File: config.mk
export PLATFORM = asap7
export DESIGN_NAME = lot_gate_monitor
export DESIGN_NICKNAME = d
export VERILOG_FILES = /design/src/rtl/lot_gate_monitor.sv
export SDC_FILE = /design/constraint.sdc
export NUM_CORES = 1
export LEC_CHECK = 0
export ABC_AREA = 1
export BUFFER_PORTS_ARGS = -buffer_cell BUFx2_ASAP7_75t_R
export CAP_MARGIN = 5
export CORE_ASPECT_RATIO = 1.25
export CORE_MARGIN = 1
export CORE_UTILIZATION = 64
export CORNER = BC
export CTS_CLUSTER_SIZE = 25
export DETAILED_ROUTE_END_ITERATION = 10
export MAX_ROUTING_LAYER = M5
export PLACE_DENSITY = 0.87
export SLEW_MARGIN = 5
export SYNTH_ARGS = -nofsm -noshare
export SYNTH_HDL_FRONTEND = slang
export SYNTH_SLANG_ARGS = --single-unit
export TNS_END_PERCENT = 1
File: constraint.sdc
# times in ps, capacitances in fF
create_clock -name clk -period 905 [get_ports clk]
set_input_delay 135.75 -clock clk [delete_from_list [all_inputs] [get_ports clk]]
set_output_delay 135.75 -clock clk [all_outputs]
set_load 0.5 [all_outputs]
File: src/rtl/lot_gate_monitor.sv
// lot_gate_monitor
//   Counts vehicles through LANES independent two-beam gates. Each lane
//   decodes the order in which its outer (a) and inner (b) beams are
//   blocked and cleared; a complete a->ab->b->none pass is an entry, the
//   mirror b->ab->a->none pass is an exit. Occupancy is the saturating net
//   of all entries and exits in each cycle.
//
//   Optional feature: define LOT_GATE_INPUT_SYNC_EN to pass sens_a/sens_b
//   through 2-flop synchronisers, adding two cycles of latency.
//
// Ports
//   clk        single clock, rising edge
//   reset      asynchronous active-low reset (release synchronised inside)
//   sens_a     outer beam per lane, 1 = blocked
//   sens_b     inner beam per lane, 1 = blocked
//   clr_err    synchronous clear of seq_err and ovf
//   entry_p    one-cycle pulse per completed entry, per lane
//   exit_p     one-cycle pulse per completed exit, per lane
//   occupancy  current vehicle count, saturating in [0, CAPACITY]
//   full       occupancy == CAPACITY (registered)
//   empty      occupancy == 0 (registered)
//   seq_err    sticky per-lane illegal-transition flag
//   ovf        sticky flag: saturation clipped an event
module lot_gate_monitor #(
  parameter int unsigned LANES    = 2,
  parameter int unsigned CAPACITY = 100,
  parameter int unsigned CNT_W    = 8
) (
  input  logic             clk,
  input  logic             reset,
  input  logic [LANES-1:0] sens_a,
  input  logic [LANES-1:0] sens_b,
  input  logic             clr_err,
  output logic [LANES-1:0] entry_p,
  output logic [LANES-1:0] exit_p,
  output logic [CNT_W-1:0] occupancy,
  output logic             full,
  output logic             empty,
  output logic [LANES-1:0] seq_err,
  output logic             ovf
);

  // Sum width leaves room for +/-8 events around any count value.
  localparam int unsigned SW = CNT_W + 5;

  typedef enum logic [2:0] {IDLE, EN1, EN2, EN3, EX1, EX2, EX3} state_t;

  // Reset asserts immediately, releases two edges later.
  logic [1:0] rst_pipe;
  logic       rst_n_int;

  always_ff @(posedge clk or negedge reset) begin
    if (!reset) rst_pipe <= '0;
    else        rst_pipe <= {rst_pipe[0], 1'b1};
  end

  assign rst_n_int = rst_pipe[1];

  logic [LANES-1:0] sa, sb;

`ifdef LOT_GATE_INPUT_SYNC_EN
  logic [LANES-1:0] sa_meta, sb_meta;

  always_ff @(posedge clk or negedge reset) begin
    if (!reset) begin
      sa_meta <= '0;
      sb_meta <= '0;
      sa      <= '0;
      sb      <= '0;
    end else begin
      sa_meta <= sens_a;
      sb_meta <= sens_b;
      sa      <= sa_meta;
      sb      <= sb_meta;
    end
  end
`else
  always_comb begin
    sa = sens_a;
    sb = sens_b;
  end
`endif

  state_t           state     [LANES];
  state_t           state_nxt [LANES];
  logic [LANES-1:0] ent_ev, ext_ev, err_ev;
  logic [1:0]       ab;

  always_comb begin
    ab     = '0;
    ent_ev = '0;
    ext_ev = '0;
    err_ev = '0;
    for (int unsigned i = 0; i < LANES; i++) begin
      ab           = {sa[i], sb[i]};
      state_nxt[i] = state[i];
      case (state[i])
        IDLE: case (ab)
          2'b10:   state_nxt[i] = EN1;
          2'b01:   state_nxt[i] = EX1;
          2'b11:   err_ev[i] = 1'b1;
          default: ;
        endcase
        EN1: case (ab)
          2'b11:   state_nxt[i] = EN2;
          2'b00:   state_nxt[i] = IDLE;
          2'b01:   begin state_nxt[i] = IDLE; err_ev[i] = 1'b1; end
          default: ;
        endcase
        EN2: case (ab)
          2'b01:   state_nxt[i] = EN3;
          2'b10:   state_nxt[i] = EN1;
          2'b00:   begin state_nxt[i] = IDLE; err_ev[i] = 1'b1; end
          default: ;
        endcase
        EN3: case (ab)
          2'b00:   begin state_nxt[i] = IDLE; ent_ev[i] = 1'b1; end
          2'b11:   state_nxt[i] = EN2;
          2'b10:   begin state_nxt[i] = IDLE; err_ev[i] = 1'b1; end
          default: ;
        endcase
        EX1: case (ab)
          2'b11:   state_nxt[i] = EX2;
          2'b00:   state_nxt[i] = IDLE;
          2'b10:   begin state_nxt[i] = IDLE; err_ev[i] = 1'b1; end
          default: ;
        endcase
        EX2: case (ab)
          2'b10:   state_nxt[i] = EX3;
          2'b01:   state_nxt[i] = EX1;
          2'b00:   begin state_nxt[i] = IDLE; err_ev[i] = 1'b1; end
          default: ;
        endcase
        EX3: case (ab)
          2'b00:   begin state_nxt[i] = IDLE; ext_ev[i] = 1'b1; end
          2'b11:   state_nxt[i] = EX2;
          2'b01:   begin state_nxt[i] = IDLE; err_ev[i] = 1'b1; end
          default: ;
        endcase
        default: state_nxt[i] = IDLE;
      endcase
    end
  end

  // Entries and exits net first, then the result is clipped once.
  logic [3:0]           n_ent, n_ext;
  logic signed [SW-1:0] sum;
  logic [CNT_W-1:0]     occ_nxt;
  logic                 clip;

  always_comb begin
    n_ent = '0;
    n_ext = '0;
    for (int unsigned i = 0; i < LANES; i++) begin
      n_ent = n_ent + 4'(ent_ev[i]);
      n_ext = n_ext + 4'(ext_ev[i]);
    end
    sum     = $signed(SW'(occupancy)) + $signed(SW'(n_ent)) - $signed(SW'(n_ext));
    clip    = 1'b0;
    occ_nxt = occupancy;
    if (sum[SW-1]) begin
      occ_nxt = '0;
      clip    = 1'b1;
    end else if (sum > $signed(SW'(CAPACITY))) begin
      occ_nxt = CNT_W'(CAPACITY);
      clip    = 1'b1;
    end else begin
      occ_nxt = sum[CNT_W-1:0];
    end
  end

  always_ff @(posedge clk or negedge rst_n_int) begin
    if (!rst_n_int) begin
      for (int unsigned i = 0; i < LANES; i++) state[i] <= IDLE;
      entry_p   <= '0;
      exit_p    <= '0;
      seq_err   <= '0;
      ovf       <= 1'b0;
      occupancy <= '0;
      full      <= 1'b0;
      empty     <= 1'b1;
    end else begin
      for (int unsigned i = 0; i < LANES; i++) state[i] <= state_nxt[i];
      entry_p   <= ent_ev;
      exit_p    <= ext_ev;
      // A new error in the clearing cycle wins over clr_err.
      seq_err   <= err_ev | (seq_err & ~{LANES{clr_err}});
      ovf       <= clip | (ovf & ~clr_err);
      occupancy <= occ_nxt;
      full      <= (occ_nxt == CNT_W'(CAPACITY));
      empty     <= (occ_nxt == '0);
    end
  end

endmodule

File: asap7_excerpts/config.mk
# Some lines of asap7/config.mk
# The design's config.mk overrides what is set with ?=.
export DONT_USE_CELLS          = *x1p*_ASAP7* *xp*_ASAP7*
export DONT_USE_CELLS          += SDF* ICG*
export IO_PLACER_H             ?= M4
export IO_PLACER_V             ?= M5
export PLACE_DENSITY ?= 0.60
export MIN_ROUTING_LAYER       ?= M2
export MIN_CLK_ROUTING_LAYER   ?= M4
export MAX_ROUTING_LAYER       ?= M7
File: asap7_excerpts/tech.lef
# Some lines of asap7/lef/asap7_tech_1x_201209.lef
LAYER M2
  TYPE ROUTING ;
  DIRECTION HORIZONTAL ;
  WIDTH 0.018 ;
  PITCH 0.045 0.036 ;
END M2
LAYER M3
  TYPE ROUTING ;
  DIRECTION VERTICAL ;
  PITCH 0.036 ;
  WIDTH 0.018 ;
END M3
LAYER M4
  TYPE ROUTING ;
  DIRECTION HORIZONTAL ;
  PITCH 0.048 ;
  WIDTH 0.024 ;
END M4
LAYER M5
  TYPE ROUTING ;
  DIRECTION VERTICAL ;
  PITCH 0.048 ;
  WIDTH 0.024 ;
END M5
LAYER M6
  TYPE ROUTING ;
  DIRECTION HORIZONTAL ;
  PITCH 0.064 ;
  WIDTH 0.032 ;
END M6
LAYER M7
  TYPE ROUTING ;
  DIRECTION VERTICAL ;
  PITCH 0.064 ;
  WIDTH 0.032 ;
  TYPE ROUTING ;
  DIRECTION VERTICAL ;
END M7
# Some lines of asap7/lef/asap7sc7p5t_28_R_1x_220121a.lef
SITE asap7sc7p5t
  CLASS CORE ;
  SIZE 0.054 BY 0.270 ;
END asap7sc7p5t
File: asap7_excerpts/setRC.tcl
# Some lines of asap7/setRC.tcl
# kohm/um and fF/um, for estimates until the routed wires are extracted.
set_layer_rc -layer M2 -resistance 4.62311E-02 -capacitance 1.84542E-01
set_layer_rc -layer M3 -resistance 3.63251E-02 -capacitance 1.53955E-01
set_layer_rc -layer M4 -resistance 2.03083E-02 -capacitance 1.89434E-01
set_layer_rc -layer M5 -resistance 1.93005E-02 -capacitance 1.71593E-01
set_layer_rc -layer M6 -resistance 1.18619E-02 -capacitance 1.76146E-01
set_layer_rc -layer M7 -resistance 1.25311E-02 -capacitance 1.47030E-01
set_wire_rc -signal -resistance 3.23151E-02 -capacitance 1.73323E-01
set_wire_rc -clock -resistance 5.13971E-02 -capacitance 1.44549E-01
File: asap7_excerpts/cells.lib
/* Excerpt of the cell library that the flow read, with its values unchanged. It holds, for a
   selection of cell families, the type with the most instances after synthesis of run 1. Some cells
   of the worst setup path after layout of run 1 are included. Some of that path's arcs have their
   delay table, with only the index points near the path's slews and loads. Where several tables fit
   an arc's edges, the slowest sets its delay; tables that set no delay on this path are left out.
   All files have the units and conditions of the first. Everything else is left out. */
/* asap7/lib/NLDM/asap7sc7p5t_AO_RVT_FF_nldm_211120.lib.gz */
library (asap7sc7p5t_AO_RVT_FF_nldm_211120) {
  delay_model : table_lookup;
  capacitive_load_unit (1,ff);
  leakage_power_unit : "1pW";
  time_unit : "1ps";
  voltage_unit : "1V";
  nom_temperature : 0;
  nom_voltage : 0.77;
  operating_conditions (PVT_0P77V_0C) {
    process : 1;
    temperature : 0;
    voltage : 0.77;
  }
  lu_table_template (delay_template_7x7_x1) {
    variable_1 : input_net_transition;
    variable_2 : total_output_net_capacitance;
  }
  cell (AOI21x1_ASAP7_75t_R) {
    area : 0.11664;
    pin (Y) {
      direction : output;
      function : "(!A1 * !B) + (!A2 * !B)";
      timing () {
        related_pin : "B";
        timing_sense : negative_unate;
        timing_type : combinational;
        when : "(A1 * !A2)";
        cell_fall (delay_template_7x7_x1) {
          index_1 ("5, 10, 20");
          index_2 ("2.88, 5.76");
          values ( \
            "9.24786, 14.3432", \
            "10.7903, 15.9704", \
            "13.6661, 19.081" \
          );
        }
      }
    }
    pin (A1) {
      direction : input;
      capacitance : 1.23979;
    }
    pin (A2) {
      direction : input;
      capacitance : 1.08977;
    }
    pin (B) {
      direction : input;
      capacitance : 1.24162;
    }
  }
}
/* asap7/lib/NLDM/asap7sc7p5t_INVBUF_RVT_FF_nldm_220122.lib.gz */
library (asap7sc7p5t_INVBUF_RVT_FF_nldm_211120) {
  lu_table_template (delay_template_7x7_x1) {
    variable_1 : input_net_transition;
    variable_2 : total_output_net_capacitance;
  }
  cell (BUFx2_ASAP7_75t_R) {
    area : 0.0729;
    pin (Y) {
      direction : output;
      function : "A";
      timing () {
        related_pin : "A";
        timing_sense : positive_unate;
        timing_type : combinational;
        cell_rise (delay_template_7x7_x1) {
          index_1 ("5, 10, 20");
          index_2 ("2.88, 5.76, 11.52");
          values ( \
            "15.1458, 19.2469, 27.0069", \
            "16.6819, 20.7855, 28.5441", \
            "19.4002, 23.4934, 31.2509" \
          );
        }
      }
    }
    pin (A) {
      direction : input;
      capacitance : 0.577042;
    }
  }
  cell (INVx1_ASAP7_75t_R) {
    area : 0.04374;
    leakage_power () {
      value : 32.6162;
    }
    pin (Y) {
      direction : output;
      function : "!A";
    }
    pin (A) {
      direction : input;
      capacitance : 0.683716;
    }
  }
}
/* asap7/lib/NLDM/asap7sc7p5t_SIMPLE_RVT_FF_nldm_211120.lib.gz */
library (asap7sc7p5t_SIMPLE_RVT_FF_nldm_250407) {
  lu_table_template (delay_template_7x7) {
    variable_1 : input_net_transition;
    variable_2 : total_output_net_capacitance;
  }
  cell (AND3x1_ASAP7_75t_R) {
    area : 0.08748;
    pin (Y) {
      direction : output;
      function : "(A * B * C)";
      timing () {
        related_pin : "C";
        timing_sense : positive_unate;
        timing_type : combinational;
        cell_fall (delay_template_7x7) {
          index_1 ("20, 40, 80");
          index_2 ("0.72, 1.44, 2.88");
          values ( \
            "15.9746, 17.9579, 21.5274", \
            "20.0091, 22.0642, 25.6933", \
            "25.5281, 27.711, 31.4229" \
          );
        }
      }
    }
    pin (A) {
      direction : input;
      capacitance : 0.653322;
    }
    pin (B) {
      direction : input;
      capacitance : 0.612447;
    }
    pin (C) {
      direction : input;
      capacitance : 0.645417;
    }
  }
  cell (FAx1_ASAP7_75t_R) {
    area : 0.20412;
    pin (CON) {
      direction : output;
      function : "(!A * !B) + (!A * !CI) + (!B * !CI)";
      timing () {
        related_pin : "CI";
        timing_sense : negative_unate;
        timing_type : combinational;
        when : "(!A * B)";
        cell_rise (delay_template_7x7) {
          index_1 ("20, 40");
          index_2 ("0.72, 1.44, 2.88");
          values ( \
            "17.9819, 21.8717, 29.5052", \
            "23.0376, 27.7676, 35.8551" \
          );
        }
      }
    }
    pin (SN) {
      direction : output;
      function : "(A * B * !CI) + (A * !B * CI) + (!A * B * CI) + (!A * !B * !CI)";
    }
    pin (A) {
      direction : input;
      capacitance : 2.04328;
    }
    pin (B) {
      direction : input;
      capacitance : 2.24198;
    }
    pin (CI) {
      direction : input;
      capacitance : 1.65129;
    }
  }
  cell (NOR2x1_ASAP7_75t_R) {
    area : 0.08748;
    cell_leakage_power : 45.8729;
    leakage_power () {
      value : 45.8729;
    }
    pin (Y) {
      direction : output;
      function : "(!A * !B)";
    }
    pin (A) {
      direction : input;
      capacitance : 1.08944;
    }
    pin (B) {
      direction : input;
      capacitance : 1.10419;
    }
  }
}
/* asap7/lib/NLDM/asap7sc7p5t_SEQ_RVT_FF_nldm_220123.lib */
library (asap7sc7p5t_SEQ_RVT_FF_nldm_220123) {
  cell (DFFASRHQNx1_ASAP7_75t_R) {
    area : 0.37908;
    leakage_power () {
      value : 190.671;
    }
    pin (QN) {
      direction : output;
      function : "IQN";
    }
    pin (CLK) {
      direction : input;
      capacitance : 0.503152;
    }
    pin (D) {
      direction : input;
      capacitance : 0.623429;
    }
    pin (RESETN) {
      direction : input;
      capacitance : 0.802909;
    }
    pin (SETN) {
      direction : input;
      capacitance : 1.16446;
    }
    ff (IQN,IQNN) {
      clear : "!SETN";
      clocked_on : "CLK";
      next_state : "!D";
      preset : "!RESETN";
    }
  }
}
* Yosys cells after proc, flatten, opt, wreduce, memory -nomap -nowiden
Cells that the tools add are included.
** Storage, ports and cells
- Register bits after elaboration :: 25
- Bits of input ports :: 7
** Cells by class
- $add $sub $neg :: 4
- Magnitude comparators :: 1
- Equal/unequal tests :: 33
- Muxes and demuxes :: 34
- Bitwise operators :: 6
- Reduce and logical (&&, ||, !) cells :: 17
** Operators by type and width (number)
- $pmux W3 S2 :: 10
- $pmux W3 S7 :: 2
- $pmux W3 S3 :: 4
- $ne A3 B3 Y1 const B :: 8
- $reduce_or A2 Y1 :: 10
- $eq A3 B3 Y1 const B :: 6
- $mux W8 :: 2
- $mux W1 :: 14
- $reduce_and A7 Y1 :: 2
- $eq A3 B2 Y1 const B :: 4
- $gt A10 B8 Y1 const B :: 1
- $sub A9 B2 Y10 :: 1
- $add A8 B2 Y9 :: 1
- $eq A2 B2 Y1 const B :: 4
- $eq A8 B7 Y1 const B :: 1
- $logic_not A8 Y1 :: 1
- $ne A4 B3 Y1 const B :: 2
- $ne A4 B4 Y1 const B :: 2
- $pmux W1 S4 :: 2
- $eq A3 B1 Y1 const B :: 2
- $logic_not A3 Y1 :: 2
- $ne A3 B2 Y1 const B :: 2
- $add A1 B1 Y2 :: 2
- $eq A2 B1 Y1 const B :: 2
- 7 further kinds :: 8

* Depth between registers and ports, before layout
Gate-level depths: netlist of run 1.
- Depth in word-level cells :: 10
- Depth in mapped cells :: 18

* Worst setup path before layout of run 1
Ideal clock, no wire load.
- Kind :: input to register
- Start :: in sens_b[0]
- End :: reg occupancy[2]
- Arrival time :: 469.9 ps
- Data required time :: 888.3 ps
- Setup slack :: 418.4 ps
- Cell stages on the path :: 16
- Path buffers :: 1
- Cell sequence :: BUFx2 -> NOR2x1 -> AND3x1 -> INVx1 -> FAx1 -> FAx1 -> INVx1 -> NOR2x2 -> FAx1 -> INVx1 -> OR5x1 -> INVx2 -> NOR2x2 -> INVx2 -> AOI21x1 -> AOI21x1
** On the way
- Elaborated cells on any way between the ends :: 11
- Classes of those cells :: add/sub (4); order compare (1); mux (5); reduce/logical (1)
** RTL lines
- start: declaration :: RTL line 32 : input logic [LANES-1:0] sens_b,
- $logic_not A2 Y1 (*) :: RTL line 134 : EX3: case (ab)
- $mux W1 (*) :: RTL line 134
- $mux W1 (*) :: RTL line 97 : case (state[i])
- via ext_ev[0] :: RTL line 86 : logic [LANES-1:0] ent_ev, ext_ev, err_ev;
- $add A1 B1 Y2 (*) :: RTL line 156 : n_ext = n_ext + 4'(ext_ev[i]);
- $sub A9 B2 Y10 (*) :: RTL line 158 : sum = $signed(SW'(occupancy)) + $signed(SW'(n_ent)) - $signed(SW'(n_ext));
- $gt A10 B8 Y1 :: RTL line 164 : end else if (sum > $signed(SW'(CAPACITY))) begin
- $mux W8 :: RTL line 164
- $mux W8 (*) :: RTL line 161 : if (sum[SW-1]) begin
- via occ_nxt[2] :: RTL line 148 : logic [CNT_W-1:0] occ_nxt;
- end signal: assignment :: RTL line 189 : occupancy <= occ_nxt;
- end: declaration :: RTL line 36 : output logic [CNT_W-1:0] occupancy,
The timed path passes the listed nets; every way through them passes the cells marked *.
A chain may end at the register's enable or synchronous reset.

* Final worst setup path of run 1
Same ends and word-level chain as after synthesis.

* Use of the excerpt's cells after synthesis of run 1
** Instances and area
- INVx1 :: number 42, area 1.837 um^2
- NOR2x1 :: number 29, area 2.537 um^2
- DFFASRHQNx1 :: number 24, area 9.098 um^2
- AND3x1 :: number 20, area 1.750 um^2
- AOI21x1 :: number 13, area 1.516 um^2
- FAx1 :: number 3, area 0.612 um^2
- BUFx2 :: number 2, area 0.146 um^2
- other types (25) :: number 100, area 10.906 um^2
- total :: number 233, area 28.402 um^2

* Slew, load and delay along the final worst setup path of run 1
With extracted wires. A load is pins plus wire; the timer also models wire resistance, so a delay can differ from the table's value at that load.
** Launch
- Kind :: input to register
- Input arrival :: 135.8 ps
** Arc by arc
- BUFx2 :: timing arc A->Y, edges rise->rise, wire delay to the input 0.0 ps, input transition 0.1 ps, fanout 8, load 7.10 fF, cell delay 19.4 ps
- NOR2x1 :: timing arc A->Y, edges rise->fall, wire delay to the input 0.3 ps, input transition 24.7 ps, fanout 5, load 3.21 fF, cell delay 18.8 ps
- AND3x1 :: timing arc C->Y, edges fall->fall, wire delay to the input 0.3 ps, input transition 23.4 ps, fanout 2, load 1.42 fF, cell delay 18.6 ps
- INVx1 :: timing arc A->Y, edges fall->rise, wire delay to the input 0.1 ps, input transition 10.0 ps, fanout 1, load 2.27 fF, cell delay 10.9 ps
- FAx1 :: timing arc B->CON, edges rise->fall, wire delay to the input 0.1 ps, input transition 16.2 ps, fanout 4, load 4.89 fF, cell delay 32.5 ps
- FAx1 :: timing arc CON->SN, edges fall->rise, wire delay to the input 0.0 ps, input transition 55.0 ps, fanout 1, load 1.76 fF, cell delay 25.3 ps
- FAx1 :: timing arc CI->CON, edges rise->fall, wire delay to the input 0.1 ps, input transition 42.7 ps, fanout 3, load 3.52 fF, cell delay 33.7 ps
- INVx1 :: timing arc A->Y, edges fall->rise, wire delay to the input 0.3 ps, input transition 46.6 ps, fanout 1, load 2.21 fF, cell delay 19.6 ps
- NOR2x2 :: timing arc A->Y, edges rise->fall, wire delay to the input 0.2 ps, input transition 24.7 ps, fanout 4, load 5.64 fF, cell delay 17.7 ps
- FAx1 :: timing arc CI->CON, edges fall->rise, wire delay to the input 0.5 ps, input transition 21.8 ps, fanout 1, load 0.72 fF, cell delay 18.4 ps
- INVx1 :: timing arc A->Y, edges rise->fall, wire delay to the input 0.0 ps, input transition 33.2 ps, fanout 3, load 4.00 fF, cell delay 20.2 ps
- OR5x1 :: timing arc C->Y, edges fall->fall, wire delay to the input 0.3 ps, input transition 27.5 ps, fanout 5, load 4.81 fF, cell delay 47.4 ps
- INVx2 :: timing arc A->Y, edges fall->rise, wire delay to the input 0.7 ps, input transition 34.1 ps, fanout 2, load 3.40 fF, cell delay 14.8 ps
- NOR2x2 :: timing arc A->Y, edges rise->fall, wire delay to the input 0.2 ps, input transition 18.6 ps, fanout 3, load 4.27 fF, cell delay 14.4 ps
- INVx2 :: timing arc A->Y, edges fall->rise, wire delay to the input 0.2 ps, input transition 18.1 ps, fanout 1, load 1.29 fF, cell delay 7.6 ps
- AOI21x1 :: timing arc B->Y, edges rise->fall, wire delay to the input 0.1 ps, input transition 8.7 ps, fanout 5, load 4.82 fF, cell delay 13.6 ps
- AOI21x1 :: timing arc A2->Y, edges fall->rise, wire delay to the input 0.7 ps, input transition 27.4 ps, fanout 2, load 2.92 fF, cell delay 18.1 ps
** End of the path
- Arrival time :: 490.9 ps
- Data required time :: 927.7 ps
- Setup slack :: 436.8 ps

==> results of run 1 <==
-- path summary, 6_finish.rpt --
| kind | from | to | slack (ps) | depth (start not counted) |
|---|---|---|---|---|
| max | sens_b[0] | occupancy[2] | 437 | 16 |
| min | rst_pipe[0] | rst_pipe[1] | 32 | 1 |
| max reg2reg | state[0] | occupancy[4] | 481 | 16 |
| min reg2reg | rst_pipe[0] | rst_pipe[1] | 32 | 1 |
| max in group asynchronous | rst_pipe[1] | empty | 794 | 1 |
| min in group asynchronous | rst_pipe[1] | full | 61 | 1 |
-- final cells by class --
cell class	instances	area, um^2
Tap cell	54	1.57
Sequential cell	24	9.10
Timing Repair Buffer	22	1.60
Multi-Input combinational cell	151	16.3
Tie cell	26	1.14
Fill cell	237	10.5
Clock inverter	1	0.0729
Clock buffer	3	0.219
Inverter	51	2.38
-- report_power, final --
part	switching (mW)	internal [mW]	total [mW]
Combinational	0.138	0.107	0.244
Clock	0.0126	0.00519	0.0178
Sequential	0.0235	0.0575	0.0810
-- stage by stage --
stage               power, mW  hold slack [ps]  cell area, um^2  worst slack, ps  util (%)
floorplan               0.302             30.8             29.5              418         -
global placement        0.325             31.0             32.1              406      74.8
detailed placement      0.327             31.3             32.1              397      74.8
CTS                     0.344             31.9             32.4              437      75.5
global route            0.357             32.2             32.4              423      75.5
finish                  0.343             31.8             32.4              437      75.5
-- placed cells by master (no fill, tap or decap), types with 2 or more instances in the layout --
cell type,n
NAND3x1_ASAP7_75t_R,2
OR4x1_ASAP7_75t_R,3
FAx1_ASAP7_75t_R,3
NAND2x1_ASAP7_75t_R,17
INVx1_ASAP7_75t_R,42
NOR3x1_ASAP7_75t_R,2
DFFASRHQNx1_ASAP7_75t_R,24
BUFx2_ASAP7_75t_R,25
INVx3_ASAP7_75t_R,2
OA211x2_ASAP7_75t_R,2
TIEHIx1_ASAP7_75t_R,25
NOR2x1_ASAP7_75t_R,29
NAND2x2_ASAP7_75t_R,3
XNOR2x2_ASAP7_75t_R,2
XOR2x2_ASAP7_75t_R,5
AO22x1_ASAP7_75t_R,4
OAI21x1_ASAP7_75t_R,11
AOI21x1_ASAP7_75t_R,13
OA21x2_ASAP7_75t_R,9
INVx2_ASAP7_75t_R,8
AND3x1_ASAP7_75t_R,20
AOI211x1_ASAP7_75t_R,2
AND2x2_ASAP7_75t_R,8
AO21x1_ASAP7_75t_R,8
NOR2x2_ASAP7_75t_R,4
-- worst register-to-register path, stage delays in order, from the launching register on --
cell and delay [ps]:
DFFASRHQNx1_ASAP7_75t_R 57, INVx1_ASAP7_75t_R 20, NOR2x1_ASAP7_75t_R 18, AND3x1_ASAP7_75t_R 24
INVx1_ASAP7_75t_R 10, FAx1_ASAP7_75t_R 61, FAx1_ASAP7_75t_R 39, INVx1_ASAP7_75t_R 19
NOR2x2_ASAP7_75t_R 17, FAx1_ASAP7_75t_R 16, INVx1_ASAP7_75t_R 21, OR5x1_ASAP7_75t_R 32
INVx2_ASAP7_75t_R 13, NOR2x2_ASAP7_75t_R 13, INVx2_ASAP7_75t_R 7, AOI21x1_ASAP7_75t_R 19
AND3x1_ASAP7_75t_R 24
-- per-layer routing --
metal / GRT usage, % / wire length (um) / vias to the layer above
M6: - / 0 / 0
M3: 19.3 / 266 / 79
M4: 1.38 / 20 / 20
M2: 15.3 / 149 / 1040
M7: - / 0 / -
M5: 2.27 / 12 / 0
M1: - / - / 789
-- state kept, by name, summed over array words and instances (netlist names) --
signal and cells:
ovf 1, full 1, occupancy 7, rst_pipe 2, seq_err 2, empty 1, state 6, exit_p 2
entry_p 2
-- logic make-up (layout without fill, tap and decap cells) --
logic type               Yosys count  after routing  share of synthesized area [%]
other                              2             26                          0.308
AND/OR/NAND/NOR                   89             89                           30.1
flip-flops                        24             24                           32.0
buffers and inverters             56             77                           10.2
XOR/XNOR                           9              9                           5.18
adder cells (fa/ha/maj)            3              3                           2.16
AO/OA/AOI/OAI                     50             50                           20.0
==> results_tabular.tex, run 1 <==
\begin{tabular}{lr}
\hline
Metric & Value \\
\hline
\multicolumn{2}{l}{\textbf{Worst setup path}} \\
\quad Critical path launch point type & primary input \\
\quad Family of cells with the greatest summed delay on the critical path & simple AND/OR/NAND/NOR gates \\
\quad Kind of capture point of the worst setup path & flop \\
\quad Required time of the worst setup path & 928 ps \\
\quad Maximum fanout encountered on the critical timing path & 8 \\
\quad Critical path's largest stage delay & 58 ps \\
\quad Crit path cell chain & BUFx2, NOR2x1, AND3x1, INVx1, FAx1, FAx1, INVx1, NOR2x2, FAx1, INVx1, OR5x1, INVx2, NOR2x2, INVx2, AOI21x1, AOI21x1 \\
\quad Type of the worst setup path & primary input to flop \\
\quad Arrival @ worst endpoint & 491 ps \\
\quad Combined buffer and inverter count along the critical path & 6 \\
\quad Slowest cell on the critical path & FAx1\_ASAP7\_75t\_R \\
\multicolumn{2}{l}{\textbf{Floorplan}} \\
\quad Count of pins on the block boundary & 24 \\
\quad Initial cell density of the core & 66.2\% \\
\quad Height of the die & 9.45 um \\
\quad Die width & 7.96 um \\
\quad Full die area & 75.2 um\^{}2 \\
\quad FP Rows & 27 \\
\quad Core Area & 42.9 um\^{}2 \\
\multicolumn{2}{l}{\textbf{Clock tree}} \\
\quad Buffer depth of the longest clock path & 2 \\
\quad H-tree depth reported by CTS & 1 \\
\quad Insertion delay of the later-clocked pin in the worst-skew pair & 37 ps \\
\quad CTS tree & built \\
\quad Cts repair resizes & 0 \\
\quad Post-CTS setup buffer count & 0 \\
\quad Worst-path clk slew & 32 ps \\
\quad Clock buffers created by TritonCTS & 3 \\
\quad Root buffer cell & BUFx2\_ASAP7\_75t\_R \\
\quad Post-CTS Hold Buffers & 0 \\
\quad TritonCTS sink count & 24 \\
\multicolumn{2}{l}{\textbf{Power and ir drop}} \\
\quad Standby leakage power & 16.3 nW \\
\quad PD cells & 10,600 nW/um\^{}2 \\
\quad Largest vdd supply drop & about 5 mV \\
\multicolumn{2}{l}{\textbf{Route}} \\
\quad Sum of routed wire length over all layers & 449 um \\
\quad Average wire per cell in the routed design & approximately 1.4 um \\
\quad Post-detailed-route DRC marker count & 0 \\
\quad Via total after detailed routing & about 1,900 \\
\quad Post-detailed-route count of antenna-violating nets & 0 \\
\quad Via density per instance & 5.81 \\
\quad Starting DRT DRC Count & 11 \\
\quad First-pass iteration count of the detailed router & 3 \\
\multicolumn{2}{l}{\textbf{Timing}} \\
\quad Layout Skew & 4.12 ps \\
\quad Max Fclk & 2140 MHz \\
\quad Final number of max-transition violations & 0 \\
\quad Min Tclk post-route & around 470 ps \\
\quad Final hold violation count & 0 \\
\quad Slew headroom & 56.3\% \\
\quad Final TNS setup & 0 ps \\
\quad Number of setup violations in the final report & 0 \\
\quad Setup repair after global routing missed its margin & false \\
\quad Pin slew with the least headroom to its limit & between 100 and 150 ps \\
\quad Period utilisation layout & 51.7\% \\
\multicolumn{2}{l}{\textbf{Yosys}} \\
\quad Synthesized area divided by synthesized cell count & $\sim$0.12 um\^{}2 \\
\quad Top-area cell type share of the netlist area & 32.0\% \\
\quad Top FF cell, synth & DFFASRHQNx1\_ASAP7\_75t\_R \\
\quad Number of flip-flops and latches in the synthesized netlist & 24 \\
\quad Post-synth top cells & INVx1\_ASAP7\_75t\_R (42), NOR2x1\_ASAP7\_75t\_R (29), DFFASRHQNx1\_ASAP7\_75t\_R (24) \\
\quad Instance count of the mapped netlist & 233 \\
\quad Top area cells in the synthesized netlist & DFFASRHQNx1\_ASAP7\_75t\_R (32\%), NOR2x1\_ASAP7\_75t\_R (8.9\%), INVx1\_ASAP7\_75t\_R (6.5\%) \\
\quad Part of the Yosys area used for sequential elements & 32.0\% \\
\quad Post-synth design cell area & 28.4 um\^{}2 \\
\quad Yosys synthesis warning count & 1 \\
\quad Most frequent cell after synthesis & INVx1\_ASAP7\_75t\_R \\
\quad Async set-or-reset flop fraction in the synthesized netlist & 100\% \\
\quad Synth area leader & DFFASRHQNx1\_ASAP7\_75t\_R \\
\quad Count of cell types in the netlist & 32 \\
\multicolumn{2}{l}{\textbf{Cells and area}} \\
\quad Nets@finish & 289 \\
\quad Number of diodes added for antenna fixing & 0 \\
\quad Post-Layout Cell Count & 332 \\
\quad Area added between synthesis and finish & 14.1\% \\
\quad Fraction of layout instances using a drive strength above 1 & around a quarter \\
\multicolumn{2}{l}{\textbf{Global routing}} \\
\quad Via count of the first global-routing pass & 1,897 \\
\quad Pin count of the biggest net entering global routing & 23 \\
\quad Global routing usage summed across all routing layers & 10.5\% \\
\quad Global-route wire length before repair & slightly below 800 um \\
\quad Total congestion overflow & 0 \\
\multicolumn{2}{l}{\textbf{Placed design}} \\
\quad Routability Congestion & 0.554 \\
\quad Total instance count after detailed placement & 328 \\
\quad Post-DP HPWL & 390 um \\
\quad IO buf count & 22 \\
\multicolumn{2}{l}{\textbf{Hold path}} \\
\quad Type of the worst min-delay path & flop to flop \\
\multicolumn{2}{l}{\textbf{Job}} \\
\quad Max-cap violations & 0 \\
\multicolumn{2}{l}{\textbf{Outcome}} \\
\quad Status & finished clean \\
\hline
\end{tabular}
Note: power is estimated with default switching activity, not from simulation.
==> run 2: changes to the inputs <==
Settings changed: CORE_UTILIZATION 64 to 53, PLACE_DENSITY 0.87 to 0.78.
Clock period 905 ps to 420 ps, I/O delays scaled along.
==> run 2 against run 1 <==
Effect of this change:
- via count is 0.36% lower
- wire length rose by 0.67%
- critical path type is now flop to flop
- hold slack lost 17 ps
- final area up 1.4%
- register-to-register slack got worse by 450 ps
- sequential power increased by 110%
- setup slack lost 410 ps
- utilization shrank 13 points
- cell count up 2.4%
==> results_tabular.tex, run 2 (same netlist as run 1, synthesis figures left out) <==
\begin{tabular}{lr}
\hline
Metric & Value \\
\hline
\multicolumn{2}{l}{\textbf{Cells and area}} \\
\quad Biggest register & occupancy \\
\quad Area of the multi-input gates & 16.3 um\^{}2 (unchanged) \\
\quad Most used cells in the layout excluding fill and tap cells & INVx1\_ASAP7\_75t\_R (42), NOR2x1\_ASAP7\_75t\_R (29), BUFx2\_ASAP7\_75t\_R (25), TIEHIx1\_ASAP7\_75t\_R (25), DFFASRHQNx1\_ASAP7\_75t\_R (24) \\
\quad Number of diodes added for antenna fixing & 0 (unchanged) \\
\quad Area added between synthesis and finish & 15.7\% \\
\quad Fraction of layout instances using a drive strength above 1 & 25.0\% (+0.54 points) \\
\quad Combined flip-flop and latch cell area & 9.10 um\^{}2 (unchanged) \\
\quad Most common library cell in the layout ignoring fill and taps & INVx1\_ASAP7\_75t\_R \\
\quad Nets@finish & 291 (+0.69\%) \\
\quad Fill cell count & 312 (+32\%) \\
\quad Largest regs & occupancy x7, state x6 \\
\quad Largest register FFs & 7 (unchanged) \\
\multicolumn{2}{l}{\textbf{Placed design}} \\
\quad IO buf count & 22 (unchanged) \\
\quad Routability Congestion & 0.617 (+11\%) \\
\quad Post-DP HPWL & 394 um (+1.1\%) \\
\multicolumn{2}{l}{\textbf{Floorplan}} \\
\quad Full die area & 87.0 um\^{}2 (+16\%) \\
\quad FP Rows & 30 (+11\%) \\
\quad Core Area & 52.5 um\^{}2 (+22\%) \\
\quad Height of the die & 10.2 um (+7.8\%) \\
\quad Count of pins on the block boundary & 24 (unchanged) \\
\quad Initial cell density of the core & 54.1\% (-12 points) \\
\quad Die width & 8.55 um (+7.4\%) \\
\multicolumn{2}{l}{\textbf{Power and ir drop}} \\
\quad Largest vdd supply drop & 4.16 mV (-18\%) \\
\quad Standby leakage power & 16.6 nW (+1.9\%) \\
\quad Internal & 0.375 mW (+120\%) \\
\quad Fraction of power consumed by the clock network & 6.1\% (+0.9 points) \\
\quad Logic gate share of total power & 70.6\% (-0.6 points) \\
\quad Overall power of the completed layout & 0.748 mW (+120\%) \\
\quad Switching portion of total power & 49.8\% (-0.77 points) \\
\quad Fraction of power consumed by sequential logic & 23.3\% (-0.3 points) \\
\quad PD cells & 22,800 nW/um\^{}2 (+110\%) \\
\quad P\_sw & 0.373 mW (+110\%) \\
\multicolumn{2}{l}{\textbf{Worst setup path}} \\
\quad Arrival @ worst endpoint & 416 ps (-75 ps) \\
\quad Worst reg2reg endpoint & occupancy[2] \\
\quad Cell count of the worst reg-to-reg path & 15 (-1) \\
\quad Slowest cell on the critical path & DFFASRHQNx1\_ASAP7\_75t\_R \\
\quad Maximum fanout encountered on the critical timing path & 6 (-2) \\
\quad CP startpoint & state[5] \\
\quad Family of cells with the greatest summed delay on the critical path & simple AND/OR/NAND/NOR gates \\
\quad Launch instance of the worst register-to-register path & state[5] \\
\quad Required time of the worst setup path & 442 ps (-485 ps) \\
\quad Kind of capture point of the worst setup path & flop \\
\quad Crit path cell chain & INVx1, NOR2x1, AND3x1, FAx1, FAx1, INVx1, NOR2x2, FAx1, INVx1, OR5x1, INVx2, NOR2x2, INVx2, AOI21x1, AOI21x1 \\
\quad Combined buffer and inverter count along the critical path & 5 (-1) \\
\quad Crit path to & occupancy[2] \\
\quad Critical Path Stages & 15 (-1) \\
\quad Type of the worst setup path & flop to flop \\
\quad Critical path's largest stage delay & 58 ps (about the same) \\
\quad Critical path launch point type & flop \\
\quad Flop-to-flop setup slack & 26 ps (-454 ps) \\
\multicolumn{2}{l}{\textbf{Timing}} \\
\quad Pin slew with the least headroom to its limit & 135 ps (-4.82 ps) \\
\quad Min Tclk post-route & 394 ps \\
\quad Final TNS setup & 0 ps (unchanged) \\
\quad Slew headroom & 57.8\% (+1.5 points) \\
\quad Final number of max-transition violations & 0 (unchanged) \\
\quad Final hold violation count & 0 (unchanged) \\
\quad Period utilisation layout & 93.7\% \\
\quad Layout Skew & 3.46 ps (-0.654 ps) \\
\quad Setup repair after global routing missed its margin & false \\
\quad Number of setup violations in the final report & 0 (unchanged) \\
\quad Max Fclk & 2540 MHz \\
\multicolumn{2}{l}{\textbf{Clock tree}} \\
\quad TritonCTS sink count & 24 (unchanged) \\
\quad H-tree depth reported by CTS & 1 (unchanged) \\
\quad CTS tree & built \\
\quad Root buffer cell & BUFx2\_ASAP7\_75t\_R \\
\quad Clock buffers created by TritonCTS & 3 (unchanged) \\
\quad Insertion delay of the later-clocked pin in the worst-skew pair & 36 ps (about the same) \\
\quad Post-CTS setup buffer count & 0 (unchanged) \\
\quad Buffer depth of the longest clock path & 2 (unchanged) \\
\quad Post-CTS Hold Buffers & 0 (unchanged) \\
\quad Worst-path clk slew & 29 ps (-3 ps) \\
\quad Cts repair resizes & 0 (unchanged) \\
\multicolumn{2}{l}{\textbf{Route}} \\
\quad Via total after detailed routing & 1,921 (-0.36\%) \\
\quad Sum of routed wire length over all layers & 452 um (+0.67\%) \\
\quad Starting DRT DRC Count & 12 (+1) \\
\quad First-pass iteration count of the detailed router & 3 (unchanged) \\
\quad Average wire per cell in the routed design & 1.33 um (-1.7\%) \\
\quad Post-detailed-route count of antenna-violating nets & 0 (unchanged) \\
\quad Post-detailed-route DRC marker count & 0 (unchanged) \\
\quad Via density per instance & 5.65 (-2.7\%) \\
\multicolumn{2}{l}{\textbf{Global routing}} \\
\quad Global-route wire length before repair & 804 um (+2.8\%) \\
\quad Global routing usage summed across all routing layers & 9.45\% (-1.0 points) \\
\quad Pin count of the biggest net entering global routing & 23 (unchanged) \\
\quad Via count of the first global-routing pass & 1,913 (+0.84\%) \\
\quad Total congestion overflow & 0 (unchanged) \\
\multicolumn{2}{l}{\textbf{Job}} \\
\quad Max-cap violations & 0 (unchanged) \\
\multicolumn{2}{l}{\textbf{Outcome}} \\
\quad Status & finished clean \\
\multicolumn{2}{l}{\textbf{Hold path}} \\
\quad Type of the worst min-delay path & primary input to async pin \\
\hline
\end{tabular}
[run 2: cell types whose count changed in the layout (fill, tap and decap cells not counted), sizes merged]
cell,delta
BUF,+3
INV,-1
[run 2: area by class of cell]
class	count	area share, %
flip-flops and latches	24	27.7
well taps	60	5.33
inverters	51	7.23
repair buffers	24	5.42
clock buffers	4	1.20
tie cells	26	3.46
multi-input cells	151	49.7
[run 2: stage by stage]
step           cells  utilization, %  hold slack (ps)  worst slack, ps  instance area [um^2]
3_3_place_gp     336            61.8             31.5             20.5                  32.5
6_report         340            62.6             14.5             26.4                  32.8
2_1_floorplan    257               -             30.8             6.17                  29.5
5_1_grt          340            62.6             11.7             7.86                  32.8
3_5_place_dp     336            61.8             31.9             14.4                  32.5
4_1_cts          340            62.6             14.4             25.7                  32.8
[run 2: worst min-delay path by stage]
stage / cells past startpoint / slack (ps) / end
2_1_floorplan: 1 / 31 / rst_pipe[1]
3_3_place_gp: 1 / 31 / rst_pipe[1]
3_5_place_dp: 1 / 32 / rst_pipe[1]
4_1_cts: 1 / 14 / rst_pipe[1]
5_1_grt: 1 / 12 / rst_pipe[0]
6_report: 1 / 14 / rst_pipe[1]
[run 2: power groups by stage]
stage / Clock (mW) / Sequential (mW) / Combinational [mW]
floorplan: 0 / 0.161 / 0.490
global placement: 0 / 0.177 / 0.527
detailed placement: 0 / 0.177 / 0.527
CTS: 0.0461 / 0.175 / 0.529
global route: 0.0485 / 0.178 / 0.553
finish: 0.0456 / 0.174 / 0.528
[run 2: per-layer routing]
metal	up-vias	wire [um]	part of all wire (%)	global-route usage [%]
M4	20	20	4.4	1.20
M6	0	0	0	-
M5	0	20	4.4	2.52
M2	1048	155	34	14.6
M3	61	257	57	16.6
M1	792	-	-	-
M7	-	0	0	-
==> run 3: changes to the inputs <==
Settings changed: CORE_UTILIZATION 53 to 55, CTS_BUF_LIST from default to BUFx8_ASAP7_75t_R, PLACE_DENSITY 0.78 to 0.8.
==> run 3 against run 2 <==
Effect of this change:
- sequential power barely moved
- clock power rose by 52%
- register-to-register slack barely moved
- largest power group unchanged
- final area rose by 0.75%
- critical path type unchanged
- non-clock buffer count did not move
- clock skew fell by 1.6 ps
- cell count fell by 0.59%
- flip-flop and latch count did not move
- hold slack improved by 4.1 ps
- global-route usage rose by 0.11 points
- via count rose by 2.3%
==> results_tabular.tex, run 3 (same netlist as run 1, synthesis figures left out) <==
\begin{tabular}{lr}
\hline
Metric & Value \\
\hline
\multicolumn{2}{l}{\textbf{Worst setup path}} \\
\quad Critical path launch point type & flop \\
\quad Kind of capture point of the worst setup path & flop \\
\quad Maximum fanout encountered on the critical timing path & 6 (unchanged) \\
\quad Type of the worst setup path & flop to flop \\
\quad Arrival @ worst endpoint & 425 ps (+9 ps) \\
\quad Required time of the worst setup path & 451 ps (+8 ps) \\
\multicolumn{2}{l}{\textbf{Route}} \\
\quad Via total after detailed routing & 1,965 (+2.3\%) \\
\quad Sum of routed wire length over all layers & 459 um (+1.5\%) \\
\quad First-pass iteration count of the detailed router & 2 (-1) \\
\quad Via density per instance & 5.81 (+2.9\%) \\
\quad Starting DRT DRC Count & 43 (+31) \\
\quad Average wire per cell in the routed design & 1.36 um (+2.1\%) \\
\quad Post-detailed-route count of antenna-violating nets & 0 (unchanged) \\
\quad Post-detailed-route DRC marker count & 0 (unchanged) \\
\multicolumn{2}{l}{\textbf{Floorplan}} \\
\quad Count of pins on the block boundary & 24 (unchanged) \\
\quad FP Rows & 29 (-3.3\%) \\
\quad Core Area & 49.9 um\^{}2 (-4.9\%) \\
\quad Full die area & 84.6 um\^{}2 (-2.9\%) \\
\quad Die width & 8.43 um (-1.4\%) \\
\quad Height of the die & 10.0 um (-1.5\%) \\
\quad Initial cell density of the core & 56.9\% (+2.8 points) \\
\multicolumn{2}{l}{\textbf{Global routing}} \\
\quad Global-route wire length before repair & 797 um (-0.87\%) \\
\quad Via count of the first global-routing pass & 1,924 (+0.58\%) \\
\quad Total congestion overflow & 0 (unchanged) \\
\quad Pin count of the biggest net entering global routing & 23 (unchanged) \\
\quad Global routing usage summed across all routing layers & 9.56\% (+0.11 points) \\
\multicolumn{2}{l}{\textbf{Timing}} \\
\quad Post-Route Hold Slack & 18.6 ps (+4.13 ps) \\
\quad Slew headroom & 57.7\% (-0.11 points) \\
\quad Final hold violation count & 0 (unchanged) \\
\quad Period utilisation layout & 93.9\% (+0.20 points) \\
\quad Layout Skew & 1.90 ps (-1.57 ps) \\
\quad Max Fclk & 2540 MHz (-0.21\%) \\
\quad Final TNS setup & 0 ps (unchanged) \\
\quad Number of setup violations in the final report & 0 (unchanged) \\
\quad Setup repair after global routing missed its margin & false \\
\quad Pin slew with the least headroom to its limit & 135 ps (+0.354 ps) \\
\quad Final number of max-transition violations & 0 (unchanged) \\
\quad Min Tclk post-route & 394 ps (+0.839 ps) \\
\multicolumn{2}{l}{\textbf{Power and ir drop}} \\
\quad P\_sw & 0.375 mW (+0.52\%) \\
\quad Fraction of power consumed by sequential logic & 22.6\% (-0.7 points) \\
\quad Internal & 0.399 mW (+6.3\%) \\
\quad Fraction of power consumed by the clock network & 9.0\% (+2.9 points) \\
\quad Largest vdd supply drop & 4.24 mV (+2.0\%) \\
\quad Logic gate share of total power & 68.4\% (-2.2 points) \\
\quad Switching portion of total power & 48.4\% (-1.4 points) \\
\quad Standby leakage power & 16.9 nW (+2.0\%) \\
\quad PD cells & 23,400 nW/um\^{}2 (+2.6\%) \\
\multicolumn{2}{l}{\textbf{Cells and area}} \\
\quad Largest register FFs & 7 (unchanged) \\
\quad Most common library cell in the layout ignoring fill and taps & INVx1\_ASAP7\_75t\_R \\
\quad Fraction of layout instances using a drive strength above 1 & 25.0\% (unchanged) \\
\quad Area added between synthesis and finish & 16.5\% \\
\quad Biggest register & occupancy \\
\quad Number of diodes added for antenna fixing & 0 (unchanged) \\
\quad Nets@finish & 291 (unchanged) \\
\quad Largest regs & occupancy x7, state x6 \\
\quad Most used cells in the layout excluding fill and tap cells & INVx1\_ASAP7\_75t\_R (42), NOR2x1\_ASAP7\_75t\_R (29), TIEHIx1\_ASAP7\_75t\_R (25), DFFASRHQNx1\_ASAP7\_75t\_R (24), BUFx2\_ASAP7\_75t\_R (22) \\
\quad Final Cell Area & 33.1 um\^{}2 (+0.75\%) \\
\quad Fin util & 66.3\% (+3.8 points) \\
\multicolumn{2}{l}{\textbf{Placed design}} \\
\quad Routability Congestion & 0.636 (+3.0\%) \\
\quad Post-DP HPWL & 396 um (+0.46\%) \\
\quad Area post-placement & 32.4 um\^{}2 (-0.18\%) \\
\quad IO buf count & 22 (unchanged) \\
\multicolumn{2}{l}{\textbf{Clock tree}} \\
\quad H-tree depth reported by CTS & 1 (unchanged) \\
\quad Worst-path clk slew & 13 ps (-16 ps) \\
\quad Clock buffers created by TritonCTS & 3 (unchanged) \\
\quad TritonCTS sink count & 24 (unchanged) \\
\quad Post-CTS setup buffer count & 0 (unchanged) \\
\quad Cts repair resizes & 0 (unchanged) \\
\quad Post-CTS Hold Buffers & 0 (unchanged) \\
\quad Root buffer cell & BUFx8\_ASAP7\_75t\_R \\
\quad CTS tree & built \\
\quad Insertion delay of the later-clocked pin in the worst-skew pair & 35 ps (about the same) \\
\quad Buffer depth of the longest clock path & 2 (unchanged) \\
\multicolumn{2}{l}{\textbf{Hold path}} \\
\quad Type of the worst min-delay path & primary input to async pin \\
\multicolumn{2}{l}{\textbf{Job}} \\
\quad Max-cap violations & 0 (unchanged) \\
\multicolumn{2}{l}{\textbf{Outcome}} \\
\quad Status & finished clean \\
\hline
\end{tabular}
[run 3: through the flow]
stage | total power, mW | instances | worst slack, ps
floorplan | 0.651 | 257 | 6.17
global placement | 0.703 | 334 | 20.2
detailed placement | 0.705 | 334 | 13.6
CTS | 0.776 | 338 | 26.1
global route | 0.804 | 338 | 6.56
finish | 0.773 | 338 | 25.6
[run 3: power groups by stage]
stage	combinational, mW	sequential [mW]	clock, mW
after floorplan	0.490	0.161	0
after global placement	0.526	0.177	0
after detailed placement	0.528	0.177	0
after CTS	0.530	0.175	0.0702
after global routing	0.554	0.178	0.0719
final	0.529	0.175	0.0694
[run 3: final cells by class]
type / instances / area (um^2)
fill: 299 / 16.8
multi-input combinational: 151 / 16.3
timing repair buffer: 24 / 1.78
sequential: 24 / 9.10
clock buffer: 4 / 0.700
inverter: 51 / 2.38
tap: 58 / 1.69
tie: 26 / 1.14
[run 3: path summary, 6_finish.rpt]
| check | slack [ps] | cells after the start | to | startpoint |
|---|---|---|---|---|
| max in group asynchronous | 310 | 1 | empty | rst_pipe[1] |
| min in group clk | 31 | 1 | rst_pipe[1] | rst_pipe[0] |
| max reg2reg | 26 | 16 | empty | state[5] |
| min | 19 | 1 | rst_pipe[1] | reset |
| min reg2reg | 31 | 1 | rst_pipe[1] | rst_pipe[0] |
| max | 26 | 16 | empty | state[5] |
[run 3: critical path: stages (launching register included)]
cell and delay, ps:
DFFASRHQNx1_ASAP7_75t_R 55, INVx1_ASAP7_75t_R 21, NOR2x1_ASAP7_75t_R 16, AND3x1_ASAP7_75t_R 28, FAx1_ASAP7_75t_R 41, FAx1_ASAP7_75t_R 25
INVx1_ASAP7_75t_R 16, NOR2x2_ASAP7_75t_R 17, FAx1_ASAP7_75t_R 18, INVx1_ASAP7_75t_R 20, OR5x1_ASAP7_75t_R 48, INVx2_ASAP7_75t_R 15
NOR2x2_ASAP7_75t_R 15, INVx2_ASAP7_75t_R 8, AOI21x1_ASAP7_75t_R 14, AOI21x1_ASAP7_75t_R 19, NOR2x2_ASAP7_75t_R 11
[run 3: per-layer routing]
| metal | track usage, % | vias up | routed length [um] |
|---|---|---|---|
| M4 | 1.26 | 22 | 27 |
| M5 | 2.67 | 0 | 22 |
| M3 | 17.6 | 95 | 263 |
| M7 | - | - | 0 |
| M1 | - | 792 | - |
| M2 | 13.5 | 1056 | 145 |
| M6 | - | 0 | 0 |
